$ cat src/rtl/hamming_pkg.sv
// Shared types, codeword bit positions and helpers for the SECDED (8,4) link.
// Used by the syndrome generator and the receive decoder pipeline.
package hamming_pkg;

  typedef enum logic [1:0] {
    HAM_OK,
    HAM_SEC,
    HAM_DED
  } ham_status_t;

  localparam int P0 = 0;
  localparam int P2 = 1;
  localparam int P1 = 2;
  localparam int D0 = 3;
  localparam int P3 = 4;
  localparam int D1 = 5;
  localparam int D2 = 6;
  localparam int D3 = 7;

  typedef struct packed {
    logic [7:0] cw;
    logic [3:0] syn;
  } s1_t;

  typedef struct packed {
    logic [3:0] data;
    logic [7:0] cw_corr;
    logic [3:0] syn;
    logic       single;
    logic       dbl;
  } s2_t;

  // P1 and P2 sit at swapped positions, so syndromes 1 and 2
  // do not equal their bit index.
  function automatic logic [2:0] syn_to_bit(input logic [2:0] syn);
    logic [2:0] b;
    unique case (syn)
      3'd0:    b = 3'(P0);
      3'd1:    b = 3'(P1);
      3'd2:    b = 3'(P2);
      default: b = syn;
    endcase
    return b;
  endfunction

endpackage

$ cat src/rtl/hamming_secded_syndrome.sv
// Combinational SECDED (8,4) syndrome: cw[7:0] -> syn = {g,s3,s2,s1}.
// Ports: cw (codeword in), syn (overall parity + 3-bit Hamming syndrome).
module hamming_secded_syndrome
  import hamming_pkg::*;
(
  input  logic [7:0] cw,
  output logic [3:0] syn
);

  assign syn[0] = cw[P1] ^ cw[D0] ^ cw[D1] ^ cw[D3];
  assign syn[1] = cw[P2] ^ cw[D0] ^ cw[D2] ^ cw[D3];
  assign syn[2] = cw[P3] ^ cw[D1] ^ cw[D2] ^ cw[D3];
  assign syn[3] = ^cw;

endmodule

$ cat src/rtl/hamming_secded_decoder_pipe.sv
// Two-stage SECDED (8,4) receive decoder with valid/ready backpressure.
// Ports: clk, rst_n (sync low), in_* stream, out_* stream, cnt_clr, cnt_*.
module hamming_secded_decoder_pipe
  import hamming_pkg::*;
#(
  parameter int CNT_W = 16
) (
  input  logic             clk,
  input  logic             rst_n,
  input  logic             in_valid,
  output logic             in_ready,
  input  logic [7:0]       in_cw,
  output logic             out_valid,
  input  logic             out_ready,
  output logic [3:0]       out_data,
  output logic [7:0]       out_cw_corr,
  output logic [3:0]       out_syndrome,
  output logic             out_single,
  output logic             out_double,
  input  logic             cnt_clr,
  output logic [CNT_W-1:0] cnt_single,
  output logic [CNT_W-1:0] cnt_double
);

  logic        s1_valid;
  logic        s2_valid;
  s1_t         s1_d;
  s1_t         s1_q;
  s2_t         s2_d;
  s2_t         s2_q;
  logic        adv1;
  logic        adv2;
  logic        fire;
  ham_status_t st;
  logic [7:0]  mask;
  logic [7:0]  c;
  logic [3:0]  in_syn;

  logic [CNT_W-1:0] cs_q;
  logic [CNT_W-1:0] cd_q;

  assign adv2     = !s2_valid || out_ready;
  assign adv1     = !s1_valid || adv2;
  assign in_ready = adv1;
  assign fire     = s2_valid && out_ready;

  hamming_secded_syndrome u_syn (
    .cw  (in_cw),
    .syn (in_syn)
  );

  assign s1_d.cw  = in_cw;
  assign s1_d.syn = in_syn;

  always_ff @(posedge clk) begin
    if (!rst_n) begin
      s1_valid <= 1'b0;
      s1_q     <= '0;
    end else if (adv1) begin
      s1_valid <= in_valid;
      if (in_valid) s1_q <= s1_d;
    end
  end

  always_comb begin
    st   = HAM_OK;
    mask = '0;
    unique case (1'b1)
      s1_q.syn[3]: begin
        st   = HAM_SEC;
        mask = 8'(1) << syn_to_bit(s1_q.syn[2:0]);
      end
      (!s1_q.syn[3] && |s1_q.syn[2:0]): st = HAM_DED;
      default: st = HAM_OK;
    endcase
    c = s1_q.cw ^ mask;
    s2_d.data    = {c[D3], c[D2], c[D1], c[D0]};
    s2_d.cw_corr = c;
    s2_d.syn     = s1_q.syn;
    s2_d.single  = (st == HAM_SEC);
    s2_d.dbl     = (st == HAM_DED);
  end

  always_ff @(posedge clk) begin
    if (!rst_n) begin
      s2_valid <= 1'b0;
      s2_q     <= '0;
    end else if (adv2) begin
      s2_valid <= s1_valid;
      if (s1_valid) s2_q <= s2_d;
    end
  end

  assign out_valid    = s2_valid;
  assign out_data     = s2_q.data;
  assign out_cw_corr  = s2_q.cw_corr;
  assign out_syndrome = s2_q.syn;
  assign out_single   = s2_q.single;
  assign out_double   = s2_q.dbl;

  always_ff @(posedge clk) begin
    if (!rst_n) begin
      cs_q <= '0;
      cd_q <= '0;
    end else if (cnt_clr) begin
      cs_q <= '0;
      cd_q <= '0;
    end else begin
      if (fire && s2_q.single && !(&cs_q))
        cs_q <= cs_q + CNT_W'(1);
      if (fire && s2_q.dbl && !(&cd_q))
        cd_q <= cd_q + CNT_W'(1);
    end
  end

  assign cnt_single = cs_q;
  assign cnt_double = cd_q;

endmodule

$ cat config.mk
export PLATFORM = asap7
export DESIGN_NAME = hamming_secded_decoder_pipe
export DESIGN_NICKNAME = d
export VERILOG_FILES = /design/src/rtl/hamming_pkg.sv /design/src/rtl/hamming_secded_syndrome.sv /design/src/rtl/hamming_secded_decoder_pipe.sv
export SDC_FILE = /design/constraint.sdc
export NUM_CORES = 1
export LEC_CHECK = 0
export ABC_AREA = 1
export BUFFER_PORTS_ARGS = -buffer_cell BUFx2_ASAP7_75t_R
export CORE_MARGIN = 1
export CORE_UTILIZATION = 58
export CORNER = BC
export CTS_CLUSTER_DIAMETER = 30
export DETAILED_ROUTE_END_ITERATION = 10
export PLACE_DENSITY_LB_ADDON = 0.08
export SETUP_SLACK_MARGIN = 2.0
export SYNTH_ARGS = -nofsm -noshare
export SYNTH_HDL_FRONTEND = slang
export SYNTH_SLANG_ARGS = --single-unit
$ cat constraint.sdc
# times in ps, capacitances in fF
create_clock -name clk -period 450 [get_ports clk]
set_input_delay 22.5 -clock clk [delete_from_list [all_inputs] [get_ports clk]]
set_output_delay 22.5 -clock clk [all_outputs]
set_load 2 [all_outputs]
$ cat asap7_excerpts/config.mk
# Excerpt of asap7/config.mk
# A value set with ?= is a default, which the design's own settings replace.
export DONT_USE_CELLS          = *x1p*_ASAP7* *xp*_ASAP7*
export DONT_USE_CELLS          += SDF* ICG*
export PLACE_DENSITY ?= 0.60
export MIN_ROUTING_LAYER       ?= M2
export MIN_CLK_ROUTING_LAYER   ?= M4
export MAX_ROUTING_LAYER       ?= M7
$ cat asap7_excerpts/tech.lef
# Excerpt of asap7/lef/asap7_tech_1x_201209.lef
LAYER M2
  TYPE ROUTING ;
  DIRECTION HORIZONTAL ;
  WIDTH 0.018 ;
  PITCH 0.045 0.036 ;
END M2
LAYER M3
  TYPE ROUTING ;
  DIRECTION VERTICAL ;
  PITCH 0.036 ;
  WIDTH 0.018 ;
END M3
LAYER M4
  TYPE ROUTING ;
  DIRECTION HORIZONTAL ;
  PITCH 0.048 ;
  WIDTH 0.024 ;
END M4
LAYER M5
  TYPE ROUTING ;
  DIRECTION VERTICAL ;
  PITCH 0.048 ;
  WIDTH 0.024 ;
END M5
LAYER M6
  TYPE ROUTING ;
  DIRECTION HORIZONTAL ;
  PITCH 0.064 ;
  WIDTH 0.032 ;
END M6
LAYER M7
  TYPE ROUTING ;
  DIRECTION VERTICAL ;
  PITCH 0.064 ;
  WIDTH 0.032 ;
  TYPE ROUTING ;
  DIRECTION VERTICAL ;
END M7
# Excerpt of asap7/lef/asap7sc7p5t_28_R_1x_220121a.lef
SITE asap7sc7p5t
  CLASS CORE ;
  SIZE 0.054 BY 0.270 ;
END asap7sc7p5t
$ cat asap7_excerpts/setRC.tcl
# Excerpt of asap7/setRC.tcl
# kohm/um and fF/um, for estimates until the routed wires are extracted.
set_layer_rc -layer M2 -resistance 4.62311E-02 -capacitance 1.84542E-01
set_layer_rc -layer M3 -resistance 3.63251E-02 -capacitance 1.53955E-01
set_layer_rc -layer M4 -resistance 2.03083E-02 -capacitance 1.89434E-01
set_layer_rc -layer M5 -resistance 1.93005E-02 -capacitance 1.71593E-01
set_layer_rc -layer M6 -resistance 1.18619E-02 -capacitance 1.76146E-01
set_layer_rc -layer M7 -resistance 1.25311E-02 -capacitance 1.47030E-01
set_wire_rc -signal -resistance 3.23151E-02 -capacitance 1.73323E-01
set_wire_rc -clock -resistance 5.13971E-02 -capacitance 1.44549E-01
$ cat asap7_excerpts/cells.lib
/* An excerpt, not the whole library; the values are those that the flow read. It holds, for a
   selection of cell families, the type with the most instances after synthesis of run 1. It also
   covers part of the worst setup path after synthesis of run 1. Some of that path's arcs have their
   delay table, with only the index points near the path's slews and loads. All files have the units
   and conditions of the first. Everything else is left out. */
/* asap7/lib/NLDM/asap7sc7p5t_AO_RVT_FF_nldm_211120.lib.gz */
library (asap7sc7p5t_AO_RVT_FF_nldm_211120) {
  delay_model : table_lookup;
  capacitive_load_unit (1,ff);
  leakage_power_unit : "1pW";
  time_unit : "1ps";
  voltage_unit : "1V";
  nom_temperature : 0;
  nom_voltage : 0.77;
  operating_conditions (PVT_0P77V_0C) {
    process : 1;
    temperature : 0;
    voltage : 0.77;
  }
  lu_table_template (delay_template_7x7_x1) {
    variable_1 : input_net_transition;
    variable_2 : total_output_net_capacitance;
  }
  cell (AOI21x1_ASAP7_75t_R) {
    area : 0.11664;
    pin (Y) {
      direction : output;
      function : "(!A1 * !B) + (!A2 * !B)";
      timing () {
        related_pin : "A2";
        timing_sense : negative_unate;
        timing_type : combinational;
        cell_rise (delay_template_7x7_x1) {
          index_1 ("5, 10");
          index_2 ("0.36, 0.72, 1.44");
          values ( \
            "6.61904, 7.57595, 9.43794", \
            "7.76555, 8.77546, 10.6628" \
          );
        }
      }
    }
    pin (A1) {
      direction : input;
      capacitance : 1.23979;
    }
    pin (A2) {
      direction : input;
      capacitance : 1.08977;
    }
    pin (B) {
      direction : input;
      capacitance : 1.24162;
    }
  }
}
/* asap7/lib/NLDM/asap7sc7p5t_INVBUF_RVT_FF_nldm_220122.lib.gz */
library (asap7sc7p5t_INVBUF_RVT_FF_nldm_211120) {
  lu_table_template (delay_template_7x7_x1) {
    variable_1 : input_net_transition;
    variable_2 : total_output_net_capacitance;
  }
  cell (INVx1_ASAP7_75t_R) {
    area : 0.04374;
    leakage_power () {
      value : 32.6162;
    }
    pin (Y) {
      direction : output;
      function : "!A";
      timing () {
        related_pin : "A";
        timing_sense : negative_unate;
        timing_type : combinational;
        cell_fall (delay_template_7x7_x1) {
          index_1 ("10, 20");
          index_2 ("0.72, 1.44");
          values ( \
            "5.91043, 7.93671", \
            "7.4414, 10.1602" \
          );
        }
      }
    }
    pin (A) {
      direction : input;
      capacitance : 0.683716;
    }
  }
}
/* asap7/lib/NLDM/asap7sc7p5t_SIMPLE_RVT_FF_nldm_211120.lib.gz */
library (asap7sc7p5t_SIMPLE_RVT_FF_nldm_250407) {
  lu_table_template (delay_template_7x7) {
    variable_1 : input_net_transition;
    variable_2 : total_output_net_capacitance;
  }
  cell (NAND2x1_ASAP7_75t_R) {
    area : 0.08748;
    cell_leakage_power : 73.0228;
    leakage_power () {
      value : 73.0228;
    }
    pin (Y) {
      direction : output;
      function : "(!A) + (!B)";
      timing () {
        related_pin : "A";
        timing_sense : negative_unate;
        timing_type : combinational;
        cell_rise (delay_template_7x7) {
          index_1 ("5, 10, 20");
          index_2 ("2.88, 5.76, 11.52");
          values ( \
            "13.6493, 21.2951, 36.4812", \
            "15.3268, 23.0008, 38.2052", \
            "18.764, 26.4519, 41.6977" \
          );
        }
      }
    }
    pin (A) {
      direction : input;
      capacitance : 1.07898;
    }
    pin (B) {
      direction : input;
      capacitance : 1.08055;
    }
  }
  cell (NOR2x1_ASAP7_75t_R) {
    area : 0.08748;
    cell_leakage_power : 45.8729;
    leakage_power () {
      value : 45.8729;
    }
    pin (Y) {
      direction : output;
      function : "(!A * !B)";
    }
    pin (A) {
      direction : input;
      capacitance : 1.08944;
    }
    pin (B) {
      direction : input;
      capacitance : 1.10419;
    }
  }
  cell (NOR2x2_ASAP7_75t_R) {
    area : 0.1458;
    pin (Y) {
      direction : output;
      function : "(!A * !B)";
      timing () {
        related_pin : "B";
        timing_sense : negative_unate;
        timing_type : combinational;
        cell_fall (delay_template_7x7) {
          index_1 ("10, 20, 40");
          index_2 ("1.44, 2.88, 5.76");
          values ( \
            "7.20706, 9.18673, 12.7118", \
            "8.93499, 11.553, 15.7468", \
            "11.2469, 14.6501, 20.1329" \
          );
        }
      }
    }
    pin (A) {
      direction : input;
      capacitance : 2.10831;
    }
    pin (B) {
      direction : input;
      capacitance : 2.22658;
    }
  }
}
/* asap7/lib/NLDM/asap7sc7p5t_SEQ_RVT_FF_nldm_220123.lib */
library (asap7sc7p5t_SEQ_RVT_FF_nldm_220123) {
  cell (DFFHQNx1_ASAP7_75t_R) {
    area : 0.2916;
    leakage_power () {
      value : 150.698;
    }
    pin (QN) {
      direction : output;
      function : "IQN";
    }
    pin (CLK) {
      direction : input;
      capacitance : 0.52201;
    }
    pin (D) {
      direction : input;
      capacitance : 0.62135;
    }
    ff (IQN,IQNN) {
      clocked_on : "CLK";
      next_state : "!D";
    }
  }
}
# Word level (Yosys, flattened, before mapping)
# Cells that the tools add are included.
# word_totals
input_bits	13
output_inout_bits	52
register_bits	64
word_cells	54
# classes
muxes	4
bitwise_logic	11
addsub	2
n_shift	1
n_reduce_logical	21
n_eq_ne	4
# ops
cell	n
adder 16 x 1 -> 16 bit (second input constant)	2
AND reduction 16 bit	2
case mux 3 bit (3 select lines)	1
bitwise XOR 1 bit	9
two-way mux 8 bit	1
parity 8 bit	1
left shift 1 x 3 -> 8 bit (first input constant)	1
bitwise XOR 8 bit	1
logical AND 1 bit	6
zero test 1 bit	5
case mux 2 bit (2 select lines)	1
AND reduction 2 bit	2
== test 3 x 1 -> 1 bit (second input constant)	1
== test 3 x 2 -> 1 bit (second input constant)	1
zero test 3 bit	1
two-way mux 3 bit	1
OR reduction 3 bit	1
== test 2 x 1 -> 1 bit (second input constant)	1
== test 2 bit (second input constant)	1
logical OR 1 bit	2
OR reduction 2 bit	1
NOT 1 bit	1

# Longest topological paths before layout
# Gate-level depths: netlist of run 1.
# logic_depth
ltp_word	6
depth_mapped	8
ltp_nobuf	8

# Modules after synthesis
# From an unflattened synthesis of run 1, not the netlist that was laid out.
# hier_totals
cells_unflattened	452
hier_area_um2	53.669
# modules_own_cells
mod	area_each_um2	seq_area_each_um2	instances	cells_each
hamming_secded_decoder_pipe	51.861	17.204	1	441
hamming_secded_syndrome	1.808	0.000	1	11

# Worst setup path after synthesis of run 1
# No wires, ideal clock.
# synth_path
kind	register to register
from	register cd_q[4] (netlist: cnt_double[4])
to	register cd_q[4] (netlist: cnt_double[4])
arrival_time_ps	162.1
period_less_slack_ps	176.8
n_path_buf	0
setup_slack_ps	273.2
stages_incl_launch_ff	8
setup_time_ps	14.7
t_required_ps	435.3
path_cell_list	DFFHQNx1 > NOR2x1 > NAND2x1 > NOR2x2 > AOI21x1 > AND2x2 > INVx1 > AOI21x1
# synth_via
elab_chain_cells	3
elab_cells_between_ends	4
classes_between	add/sub: 1; reduce/logical: 3
# synth_rtl
element	line	rtl
start: declaration	hamming_secded_decoder_pipe.sv:40	logic [CNT_W-1:0] cd_q;
start signal: assignment	hamming_secded_decoder_pipe.sv:112	cd_q <= cd_q + CNT_W'(1);
branches (longest 3 deep; another with adder 16 x 1 -> 16 bit)	n/a	
# Several ways; the timed one is not identified.
# A chain may end at the register's enable or synchronous reset.

# Final worst setup path of run 1
# layout_path
from	register cs_q[1] (netlist: cnt_single[1])
to	register cs_q[14] (netlist: cnt_single[14])
# layout_via
elab_chain_cells	3
elab_cells_between_ends	4
classes_between	add/sub: 1; reduce/logical: 3
# layout_rtl
element	line	rtl
start: declaration	hamming_secded_decoder_pipe.sv:39	logic [CNT_W-1:0] cs_q;
start signal: assignment	hamming_secded_decoder_pipe.sv:110	cs_q <= cs_q + CNT_W'(1);
branches (longest 3 deep; another with adder 16 x 1 -> 16 bit)	n/a	
# Several ways; the timed one is not identified.

# Cells and area after synthesis of run 1, for the excerpt's cell types
# synth_cell_usage
cell_type	n	area_um2
INVx1	63	2.756
NOR2x1	60	5.249
DFFHQNx1	59	17.204
NAND2x1	47	4.112
AOI21x1	32	3.732
NOR2x2	8	1.166
types not in the excerpt (21)	157	16.869
all cells	426	51.088

# Cell delays on the worst setup path before layout of run 1
# No wires, ideal clock.
# synth_launch
kind	register to register
launch_clk_at_ps	0.0
# synth_path_arcs
cell_type	pins	edge_in_out	input_slew_ps	fanout	load_fF	cell_delay_ps
DFFHQNx1	CLK to QN	rise to rise	0.0	5	4.61	46.5
NOR2x1	A to Y	rise to fall	35.6	2	1.73	17.0
NAND2x1	A to Y	fall to rise	19.0	3	4.33	22.3
NOR2x2	B to Y	rise to fall	32.2	4	3.49	14.5
AOI21x1	A1 to Y	fall to rise	16.6	7	6.95	25.9
AND2x2	A to Y	rise to rise	45.6	2	1.74	20.9
INVx1	A to Y	rise to fall	10.1	1	1.09	7.0
AOI21x1	A2 to Y	fall to rise	8.1	1	0.62	8.1
# synth_capture
arrival_time_ps	162.1
t_required_ps	435.3
setup_slack_ps	273.2

==> results of run 1 <==
==> cells by family after synthesis <==
logic type | count (synthesis) | share of synthesized area [%]
AOI/OAI and AO/OA | 103 | 21.9
xor gates and xnor gates | 21 | 6.59
buffers and inverters | 85 | 8.68
DFF | 59 | 33.7
and+or+nand+nor | 158 | 29.2
==> layer usage <==
metal  wire [um]  GRT usage (%)
M7             0              0
M6             0              0
M5            41           3.51
M4            73           3.26
M3           448           19.2
M2           329           18.7
==> how the worst max path moves through the flow <==
stage / slack (ps) / endpoint / start / cells past startpoint
final: 235 / cnt_single[14] / cnt_single[1] / 7
after floorplan: 273 / cnt_double[4] / cnt_double[4] / 7
after CTS: 237 / cnt_single[14] / cnt_single[1] / 7
after detailed placement: 202 / cnt_single[11] / rst_n / 6
after global routing: 226 / cnt_single[14] / cnt_single[1] / 7
after global placement: 205 / cnt_single[11] / rst_n / 6
==> critical path: cells and delay by family (launching register included) <==
family,cells,cell delay (ps)
flops,1,51
buf+inv,1,24
simple gates,4,71
compound gates,2,60
==> flip-flops by register name (all words and copies together) (netlist names) <==
name,count
cnt_single,16
cnt_double,16
out_syndrome,4
out_double,1
s1_q,12
out_cw_corr,4
out_data,4
out_valid,1
s1_valid,1
==> per-stage QoR <==
step / power, mW / cells / setup WS, ps / util [%]
after floorplan: 0.271 / 426 / 273 / -
after global placement: 0.281 / 543 / 205 / 65.9
after detailed placement: 0.281 / 543 / 202 / 65.9
after CTS: 0.424 / 568 / 237 / 68.5
after global routing: 0.433 / 568 / 226 / 68.5
final: 0.423 / 568 / 235 / 68.5
==> power groups by stage <==
stage	Sequential, mW	Combinational (mW)	Clock [mW]
2_1_floorplan	0.217	0.0531	0
3_3_place_gp	0.218	0.0633	0
3_5_place_dp	0.218	0.0636	0
4_1_cts	0.210	0.0654	0.148
5_1_grt	0.211	0.0680	0.154
6_report	0.210	0.0652	0.148
==> repair_timing <==
| action | 4_1_cts | 5_1_grt |
|---|---|---|
| hold buffers | 9 | 0 |
| hold endpoints to repair | 9 | 0 |
| setup buffers | 0 | 0 |
==> cell type report <==
class	instances	area, sq um	share of cell area [%]
multi-input cells	282	29.5	50.2
inverters	70	3.18	5.41
clock buffers	16	1.57	2.68
flip-flops and latches	59	17.2	29.3
well taps	68	1.98	3.38
repair buffers	73	5.32	9.06
==> cells in the final DEF (no fill, tap or decap), types with 8 or more instances in the layout <==
master    count
OA21x2       33
XOR2x2       11
BUFx2        85
AOI21x1      32
AND2x2       18
AO21x1       12
NAND2x1      47
OAI21x1      17
XNOR2x2      10
INVx1        63
AND3x1       12
OA211x2       8
NOR2x1       60
DFFHQNx1     59
NOR2x2        8
==> out/metrics.yaml, run 1 <==
synth:
  synth_warnings: 1
  synth_seq_cells: 59
  synth.most_common_cell: "INVx1"
  yosys-top-cells-area: "DFFHQNx1, NOR2x1, NAND2x1"
  synth.net_count: 439
  yosysTopAreaCell: "DFFHQNx1"
  ys_top_cells_by_count: "INVx1, NOR2x1, DFFHQNx1, NAND2x1, OA21x2"
  synth_area_sq_um: 51.1
  synth_flop_cell: "DFFHQNx1"
  synth-seq-area-share_pct: 33.7
  ys_async_sr_fraction_pct: 0
  yosys.area.top_type_share_pct: 33.7
  synth.avg_cell_area_sq_um: 0.120
  syn_inst: 426
  yosys.cell_types.count: 27
clocking:
  clk_pin_slew_ps: 21
  insertion_delay_ps: 45
  h-tree-depth: 3
  numCtsBuffers: 9
  root_buffer: "BUFx2"
  cts_tree: "done"
  cts.sinks: 59
  cts_resized: 0
  ctsLongestPathBuffers: 2
drt:
  num_vias: 3522
  drt_iter0_markers: 59
  ant_nets: 0
  drt-vias-per-instance: 6.20
  finalWirelength_um: 893
  wl_per_cell_um: 1.57
  drcViolationCount: 0
  first_pass_iters: 4
cells_and_area:
  layout-area-overhead-vs-synth_pct: 14.9
  fillers: 515
  diodes: 0
  layout.nets: 508
  drive_gt1_share_pct: 38.4
  final_cell_area_sq_um: 58.7
timing:
  period_minus_slack_ps: 215
  setup_violations: 0
  rsz0062_at_grt: "no"
  slew_viol_final: 0
  hold_viol_final: 0
  fin_crit_sh_pct: 47.8
  clock.fmax_ghz: 4.65
  timing.hold.ws_ps: 4.90
  worstMarginPinSlew_ps: 125
  relSlewSlack_pct: 61.1
  tns_ps: 0
  skew_ps: 3.73
critical_path:
  start_kind: "flip-flop"
  slowest_stage: "DFFHQNx1"
  cp_data_required_time_ps: 492
  r2r_slack_ps: 235
  cp.arrival_ps: 257
  cp_max_fo: 15
  r2r_cells: 7
  endpoint_kind: "flip-flop"
  path_cells: "NOR2x2 -> NAND2x2 -> NOR2x2 -> AOI21x1 -> INVx1 -> NAND2x1 -> AOI21x1"
  critPathKind: "flip-flop to flip-flop"
  cp_slowest_stage_delay_ps: 51
  timing.rr.start: "cnt_single[1]"
  r2r_end: "cnt_single[14]"
power:
  p_sw_uw: 107
  combPwrFrac_pct: 15.4
  irDropWorstVdd_mv: 2.11
  intPower_uw: 315
  cellLeakagePower_nw: 35.8
  p_clk_share_pct: 34.9
  seqPwrFrac_pct: 49.7
  switching_share_pct: 25.4
  powerDensity_nw_per_um2: 7200
global_routing:
  grt_pass1_vias: 3527
  grt_pass1_wl_um: 1520
  grt.overflow.total: 0
  track_usage_pct: 9.17
  grt_max_degree: 26
floorplanning:
  start_util_pct: 59.6
  die_h_um: 11.4
  dieArea_sq_um: 130
  io_pins: 65
  die_x_um: 11.4
  rows: 34
  coreArea_sq_um: 85.8
hold_path:
  worstHoldPathCells: 3
  timing.hold.worst.start: "in_valid"
  holdPathEnd: "s1_valid"
  hold_path_class: "input pin to flip-flop"
place:
  port_buffers: 64
  gp_congestion: 0.531
  dpl-instance-area_sq_um: 56.5
  hpwl_um: 688
run:
  cap_violations: 0
run_status:
  status: "finished, final reports clean"
Power figures use the tool's default switching activity.
==> run 2: changes to the inputs <==
- CORE_UTILIZATION: 58 -> 52
- clock period: 450 -> 190 ps (I/O delays scaled with it)
==> run 2 against run 1 <==
  * Register-to-register slack got worse by 220 ps
  * Combinational power rose to 2.5 times the previous value
  * Flip-flop and latch count unchanged
  * Clock-buffer cell count unchanged
  * Setup slack got worse by 220 ps
  * Critical path depth did not move
  * Wire length increased by 1.5%
  * Final cell count grew 7.4%
  * Maximum frequency increased by 20%
  * Critical endpoint is now cnt_double[11]
==> out/metrics.yaml, run 2 (synthesized netlist as in run 1, its figures left out) <==
run_status:
  status: "finished, final reports clean"  # unchanged
power:
  powerDensity_nw_per_um2: 16300  # was 7200 nW/um^2
  irDropWorstVdd_mv: 4.56  # was 2.11 mV
  cellLeakagePower_nw: 39.8  # was 35.8 nW
global_routing:
  grt_pass1_wl_um: 1560  # was 1520 um
  grt_max_degree: 25  # was 26
  track_usage_pct: 8.57  # was 9.17%
  grt_pass1_vias: 3607  # was 3,527
  grt.overflow.total: 0  # unchanged
floorplanning:
  io_pins: 65  # unchanged
  die_h_um: 11.9  # was 11.4 um
  dieArea_sq_um: 142  # was 130 sq um
  start_util_pct: 53.2  # was 59.6%
  die_x_um: 11.9  # was 11.4 um
  coreArea_sq_um: 96.1  # was 85.8 sq um
  rows: 36  # was 34
critical_path:
  cp_max_fo: 6  # was 15
  endpoint_kind: "flip-flop"  # unchanged
  crit_buf_inv: 1  # unchanged
  crit_family: "simple AND/OR/NAND/NOR gates"  # unchanged
  r2r_slack_ps: 10  # was 235 ps
  path_cells: "NOR2x1 -> NAND2x2 -> NOR2x2 -> NAND2x1 -> BUFx3 -> NAND3x1 -> AOI21x1"  # was NOR2x2 -> NAND2x2 -> NOR2x2 -> AOI21x1 -> INVx1 -> NAND2x1 -> AOI21x1
  slowest_stage: "DFFHQNx1"  # unchanged
  critPathKind: "flip-flop to flip-flop"  # unchanged
  cp_data_required_time_ps: 227  # was 492 ps
  cp.arrival_ps: 217  # was 257 ps
  start_kind: "flip-flop"  # unchanged
  cp_slowest_stage_delay_ps: 47  # was 51 ps
place:
  port_buffers: 64  # unchanged
  dpl-instance-area_sq_um: 58.6  # was 56.5 sq um
  hpwl_um: 717  # was 688 um
  dp_cells: 569  # was 543
  place_ws_ps: 8.38  # was 202 ps
  gp_congestion: 0.542  # was 0.531
clocking:
  cts.sinks: 59  # unchanged
  insertion_delay_ps: 45  # about the same
  clk_pin_slew_ps: 22  # was 21 ps
  cts_tree: "done"  # unchanged
  ctsLongestPathBuffers: 2  # unchanged
  numCtsBuffers: 9  # unchanged
  h-tree-depth: 3  # unchanged
  root_buffer: "BUFx2"  # unchanged
timing:
  tns_ps: 0  # unchanged
  fin_crit_sh_pct: 94.8  # was 47.8%
  period_minus_slack_ps: 180  # was 215 ps
  clock.fmax_ghz: 5.55  # was 4.65 GHz
  worstMarginPinSlew_ps: 97.8  # was 125 ps
  rsz0062_at_grt: "no"  # unchanged
  relSlewSlack_pct: 69.4  # was 61.1%
  setup_ws_ps: 9.95  # was 235 ps
  hold_viol_final: 0  # unchanged
  setup_violations: 0  # unchanged
  skew_ps: 3.61  # was 3.73 ps
  slew_viol_final: 0  # unchanged
cells_and_area:
  fillers: 531  # was 515
  drive_gt1_share_pct: 42.9  # was 38.4%
  layout_common_cells: "BUFx2, INVx1, NOR2x1, DFFHQNx1, NAND2x1"  # unchanged
  finalNonFillerCells: 610  # was 568
  final_common_cell: "BUFx2"  # unchanged
  diodes: 0  # unchanged
  layout-area-overhead-vs-synth_pct: 21.5  # was 14.9%
  layout.nets: 546  # was 508
  final_cell_area_sq_um: 62.1  # was 58.7 sq um
drt:
  dr_wl_m4_um: 76  # was 73 um
  first_pass_iters: 2  # was 4
  wl_per_cell_um: 1.49  # was 1.57 um
  dr_wl_m3_um: 447  # was 448 um
  ant_nets: 0  # unchanged
  finalWirelength_um: 906  # was 893 um
  drcViolationCount: 0  # unchanged
  drt-vias-per-instance: 5.95  # was 6.20
  wl_m2_um: 343  # was 329 um
  drt_iter0_markers: 78  # was 59
  num_vias: 3632  # was 3,522
run:
  cap_violations: 0  # unchanged
hold_path:
  hold_path_class: "input pin to flip-flop"  # unchanged
-- run 2: final timing paths --
check,start,to,cells past startpoint
setup / recovery,cnt_double[0],cnt_double[11],7
hold / removal,in_valid,s1_valid,4
setup reg to reg,cnt_double[0],cnt_double[11],7
hold reg to reg,out_syndrome[2],out_syndrome[2],1
-- run 2: worst register-to-register path, stage delays in order (launching register included) --
cell and delay, ps:
DFFHQNx1 47, NOR2x1 21, NAND2x2 20, NOR2x2 15
NAND2x1 28, BUFx3 23, NAND3x1 9, AOI21x1 10
-- run 2: timing repair --
| item | 4_1_cts | 5_1_grt |
|---|---|---|
| setup buffers | 0 | 3 |
| gates resized for setup | 0 | 1 |
| hold endpoints to repair | 14 | 0 |
| hold buffers | 22 | 0 |
| setup endpoints to repair | 0 | 3 |
-- run 2: layout make-up --
type	count	area (sq um)	share of cell area (%)
Sequential cell	59	17.2	27.7
Tap cell	72	2.10	3.38
Clock buffer	16	1.57	2.54
Timing Repair Buffer	111	8.57	13.8
Inverter	70	3.18	5.12
Multi-Input combinational cell	282	29.5	47.4
-- run 2: where the power goes --
group / internal [mW] / switching (mW) / total [mW] / leakage, nW
sequential: 0.485 / 0.0122 / 0.498 / 9.68
clock: 0.178 / 0.171 / 0.349 / 1.15
combinational: 0.0906 / 0.0727 / 0.163 / 28.9
-- run 2: per-layer routing --
metal  track usage (%)  part of all wire [%]  vias up
M7                   0                     0        -
M6                   0                     0        0
M5                3.20                   4.3        0
M4                3.30                   8.4       51
M3                17.3                    49      170
M2                18.0                    38     1867
M1                   -                     -     1544
-- run 2: through the flow --
stage / util (%) / total power, mW / hold WS (ps)
global route: 64.6 / 1.04 / 0.658
detailed placement: 61.1 / 0.670 / 28.8
finish: 64.6 / 1.01 / 3.87
global placement: 61.1 / 0.670 / 28.4
floorplan: - / 0.641 / 11.6
CTS: 64.4 / 1.02 / 2.02
==> run 3: changes to the inputs <==
- CORE_UTILIZATION: 52 -> 53
- CTS_BUF_LIST: default -> BUFx8_ASAP7_75t_R
==> run 3 against run 2 <==
  * Maximum frequency down 0.25%
  * Register-to-register slack about the same
  * Critical endpoint is now cnt_single[0]
  * Clock skew down 1.5 ps
  * Setup slack worse by 0.45 ps
  * Global-route usage about the same
==> out/metrics.yaml, run 3 (synthesized netlist as in run 1, its figures left out) <==
timing:
  setup_violations: 0  # unchanged
  hold_viol_final: 0  # unchanged
  fin_crit_sh_pct: 95.0  # was 94.8%
  slew_viol_final: 0  # unchanged
  skew_ps: 2.06  # was 3.61 ps
  tns_ps: 0  # unchanged
  relSlewSlack_pct: 70.7  # was 69.4%
  period_minus_slack_ps: 180  # about the same
  worstMarginPinSlew_ps: 93.8  # was 97.8 ps
  setup_ws_ps: 9.51  # was 9.95 ps
  clock.fmax_ghz: 5.54  # was 5.55 GHz
  rsz0062_at_grt: "no"  # unchanged
drt:
  dr_wl_m3_um: 446  # was 447 um
  finalWirelength_um: 900  # was 906 um
  dr_wl_m4_um: 71  # was 76 um
  num_vias: 3581  # was 3,632
  ant_nets: 0  # unchanged
  drt_iter0_markers: 26  # was 78
  drcViolationCount: 0  # unchanged
  drt-vias-per-instance: 6.01  # was 5.95
  wl_m2_um: 341  # was 343 um
  first_pass_iters: 2  # unchanged
  wl_per_cell_um: 1.51  # was 1.49 um
global_routing:
  track_usage_pct: 8.55  # was 8.57%
  grt_max_degree: 25  # unchanged
  grt.overflow.total: 0  # unchanged
  grt_pass1_vias: 3568  # was 3,607
  grt_pass1_wl_um: 1550  # was 1560 um
cells_and_area:
  finalNonFillerCells: 596  # was 610
  final_common_cell: "BUFx2"  # unchanged
  final_cell_area_sq_um: 61.6  # was 62.1 sq um
  layout_common_cells: "BUFx2, INVx1, NOR2x1, DFFHQNx1, NAND2x1"  # unchanged
  drive_gt1_share_pct: 41.2  # was 42.9%
  diodes: 0  # unchanged
  layout-area-overhead-vs-synth_pct: 20.5  # was 21.5%
  layout.nets: 532  # was 546
floorplanning:
  coreArea_sq_um: 95.0  # was 96.1 sq um
  die_h_um: 11.8  # was 11.9 um
  rows: 36  # unchanged
  start_util_pct: 53.8  # was 53.2%
  die_x_um: 11.8  # was 11.9 um
  io_pins: 65  # unchanged
  dieArea_sq_um: 140  # was 142 sq um
clocking:
  cts_resized: 0  # unchanged
  ctsLongestPathBuffers: 2  # unchanged
  numCtsBuffers: 9  # unchanged
  root_buffer: "BUFx8"  # was BUFx2
  cts.sinks: 59  # unchanged
  clk_pin_slew_ps: 11  # was 22 ps
  h-tree-depth: 3  # unchanged
  cts_tree: "done"  # unchanged
  postCtsSetupBuffers: 0  # unchanged
  insertion_delay_ps: 40  # was 45 ps
  cts_hold_buf: 12  # was 22
critical_path:
  cp_slowest_stage_delay_ps: 50  # was 47 ps
  path_cells: "NOR2x2 -> NAND2x2 -> NOR2x2 -> AOI21x1 -> BUFx3 -> OAI21x1 -> AOI21x1"  # was NOR2x1 -> NAND2x2 -> NOR2x2 -> NAND2x1 -> BUFx3 -> NAND3x1 -> AOI21x1
  endpoint_kind: "flip-flop"  # unchanged
  start_kind: "flip-flop"  # unchanged
  cp.arrival_ps: 210  # was 217 ps
  slowest_stage: "DFFHQNx1"  # unchanged
  critPathKind: "flip-flop to flip-flop"  # unchanged
  cp_max_fo: 8  # was 6
  cp_data_required_time_ps: 220  # was 227 ps
place:
  dp_cells: 568  # was 569
  gp_congestion: 0.538  # was 0.542
  dpl-instance-area_sq_um: 58.4  # was 58.6 sq um
  port_buffers: 64  # unchanged
  place_ws_ps: 8.30  # was 8.38 ps
  hpwl_um: 721  # was 717 um
power:
  p_total_mw: 1.12  # was 1.01 mW
  cellLeakagePower_nw: 39.2  # was 39.8 nW
  irDropWorstVdd_mv: 6.99  # was 4.56 mV
  powerDensity_nw_per_um2: 18200  # was 16,300 nW/um^2
hold_path:
  hold_path_class: "input pin to flip-flop"  # unchanged
run_status:
  status: "finished, final reports clean"  # unchanged
run:
  cap_violations: 0  # unchanged
-- run 3: cell types whose count changed in the layout (fill, tap and decap cells not counted) --
cell      change
INVx2         +3
BUFx4f        -2
DFFHQNx2      -1
BUFx6f        -2
BUFx2        -22
BUFx3         -2
INVx3         +2
BUFx8        +11
BUFx12        -2
DFFHQNx1      +1
-- run 3: stage by stage --
step                hold WS [ps]  util, %
floorplan                   11.6        -
global placement            28.4     61.5
detailed placement          28.7     61.5
CTS                         2.30     64.8
global route                2.17     64.8
finish                      2.31     64.8
-- run 3: area by class of cell --
type / instances / area (sq um)
fill: 558 / 33.4
multi-input combinational: 282 / 29.5
sequential: 59 / 17.2
timing repair buffer: 97 / 7.38
inverter: 70 / 3.18
tap: 72 / 2.10
clock buffer: 11 / 1.92
clock inverter: 5 / 0.321
-- run 3: worst paths after layout --
kind                endpoint  cells past startpoint  slack [ps]             from
min                out_valid                      3           2        out_ready
min reg2reg  out_syndrome[2]                      1          39  out_syndrome[2]
max            cnt_single[0]                      7          10    cnt_single[8]
max reg2reg    cnt_single[0]                      7          10    cnt_single[8]
-- run 3: routing by layer --
layer | up-vias | part of all wire [%] | track usage, %
M1 | 1516 | - | -
M2 | 1853 | 38 | 18.1
M3 | 165 | 50 | 17.5
M4 | 47 | 7.9 | 3.26
M5 | 0 | 4.6 | 2.98
M6 | 0 | 0 | 0
M7 | - | 0 | 0
-- run 3: critical path, delay by kind of cell (launching register included) --
family,cells,cell delay (ps)
AO/OA/AOI/OAI,3,39
buffers and inverters,1,24
flip-flops,1,50
AND/OR/NAND/NOR,3,55
-- run 3: where the power goes --
| group | internal [mW] | leakage, nW | switching, mW |
|---|---|---|---|
| clock | 0.270 | 1.87 | 0.188 |
| combinational | 0.0870 | 27.7 | 0.0719 |
| sequential | 0.491 | 9.64 | 0.0122 |
| total | 0.848 | 39.2 | 0.272 |
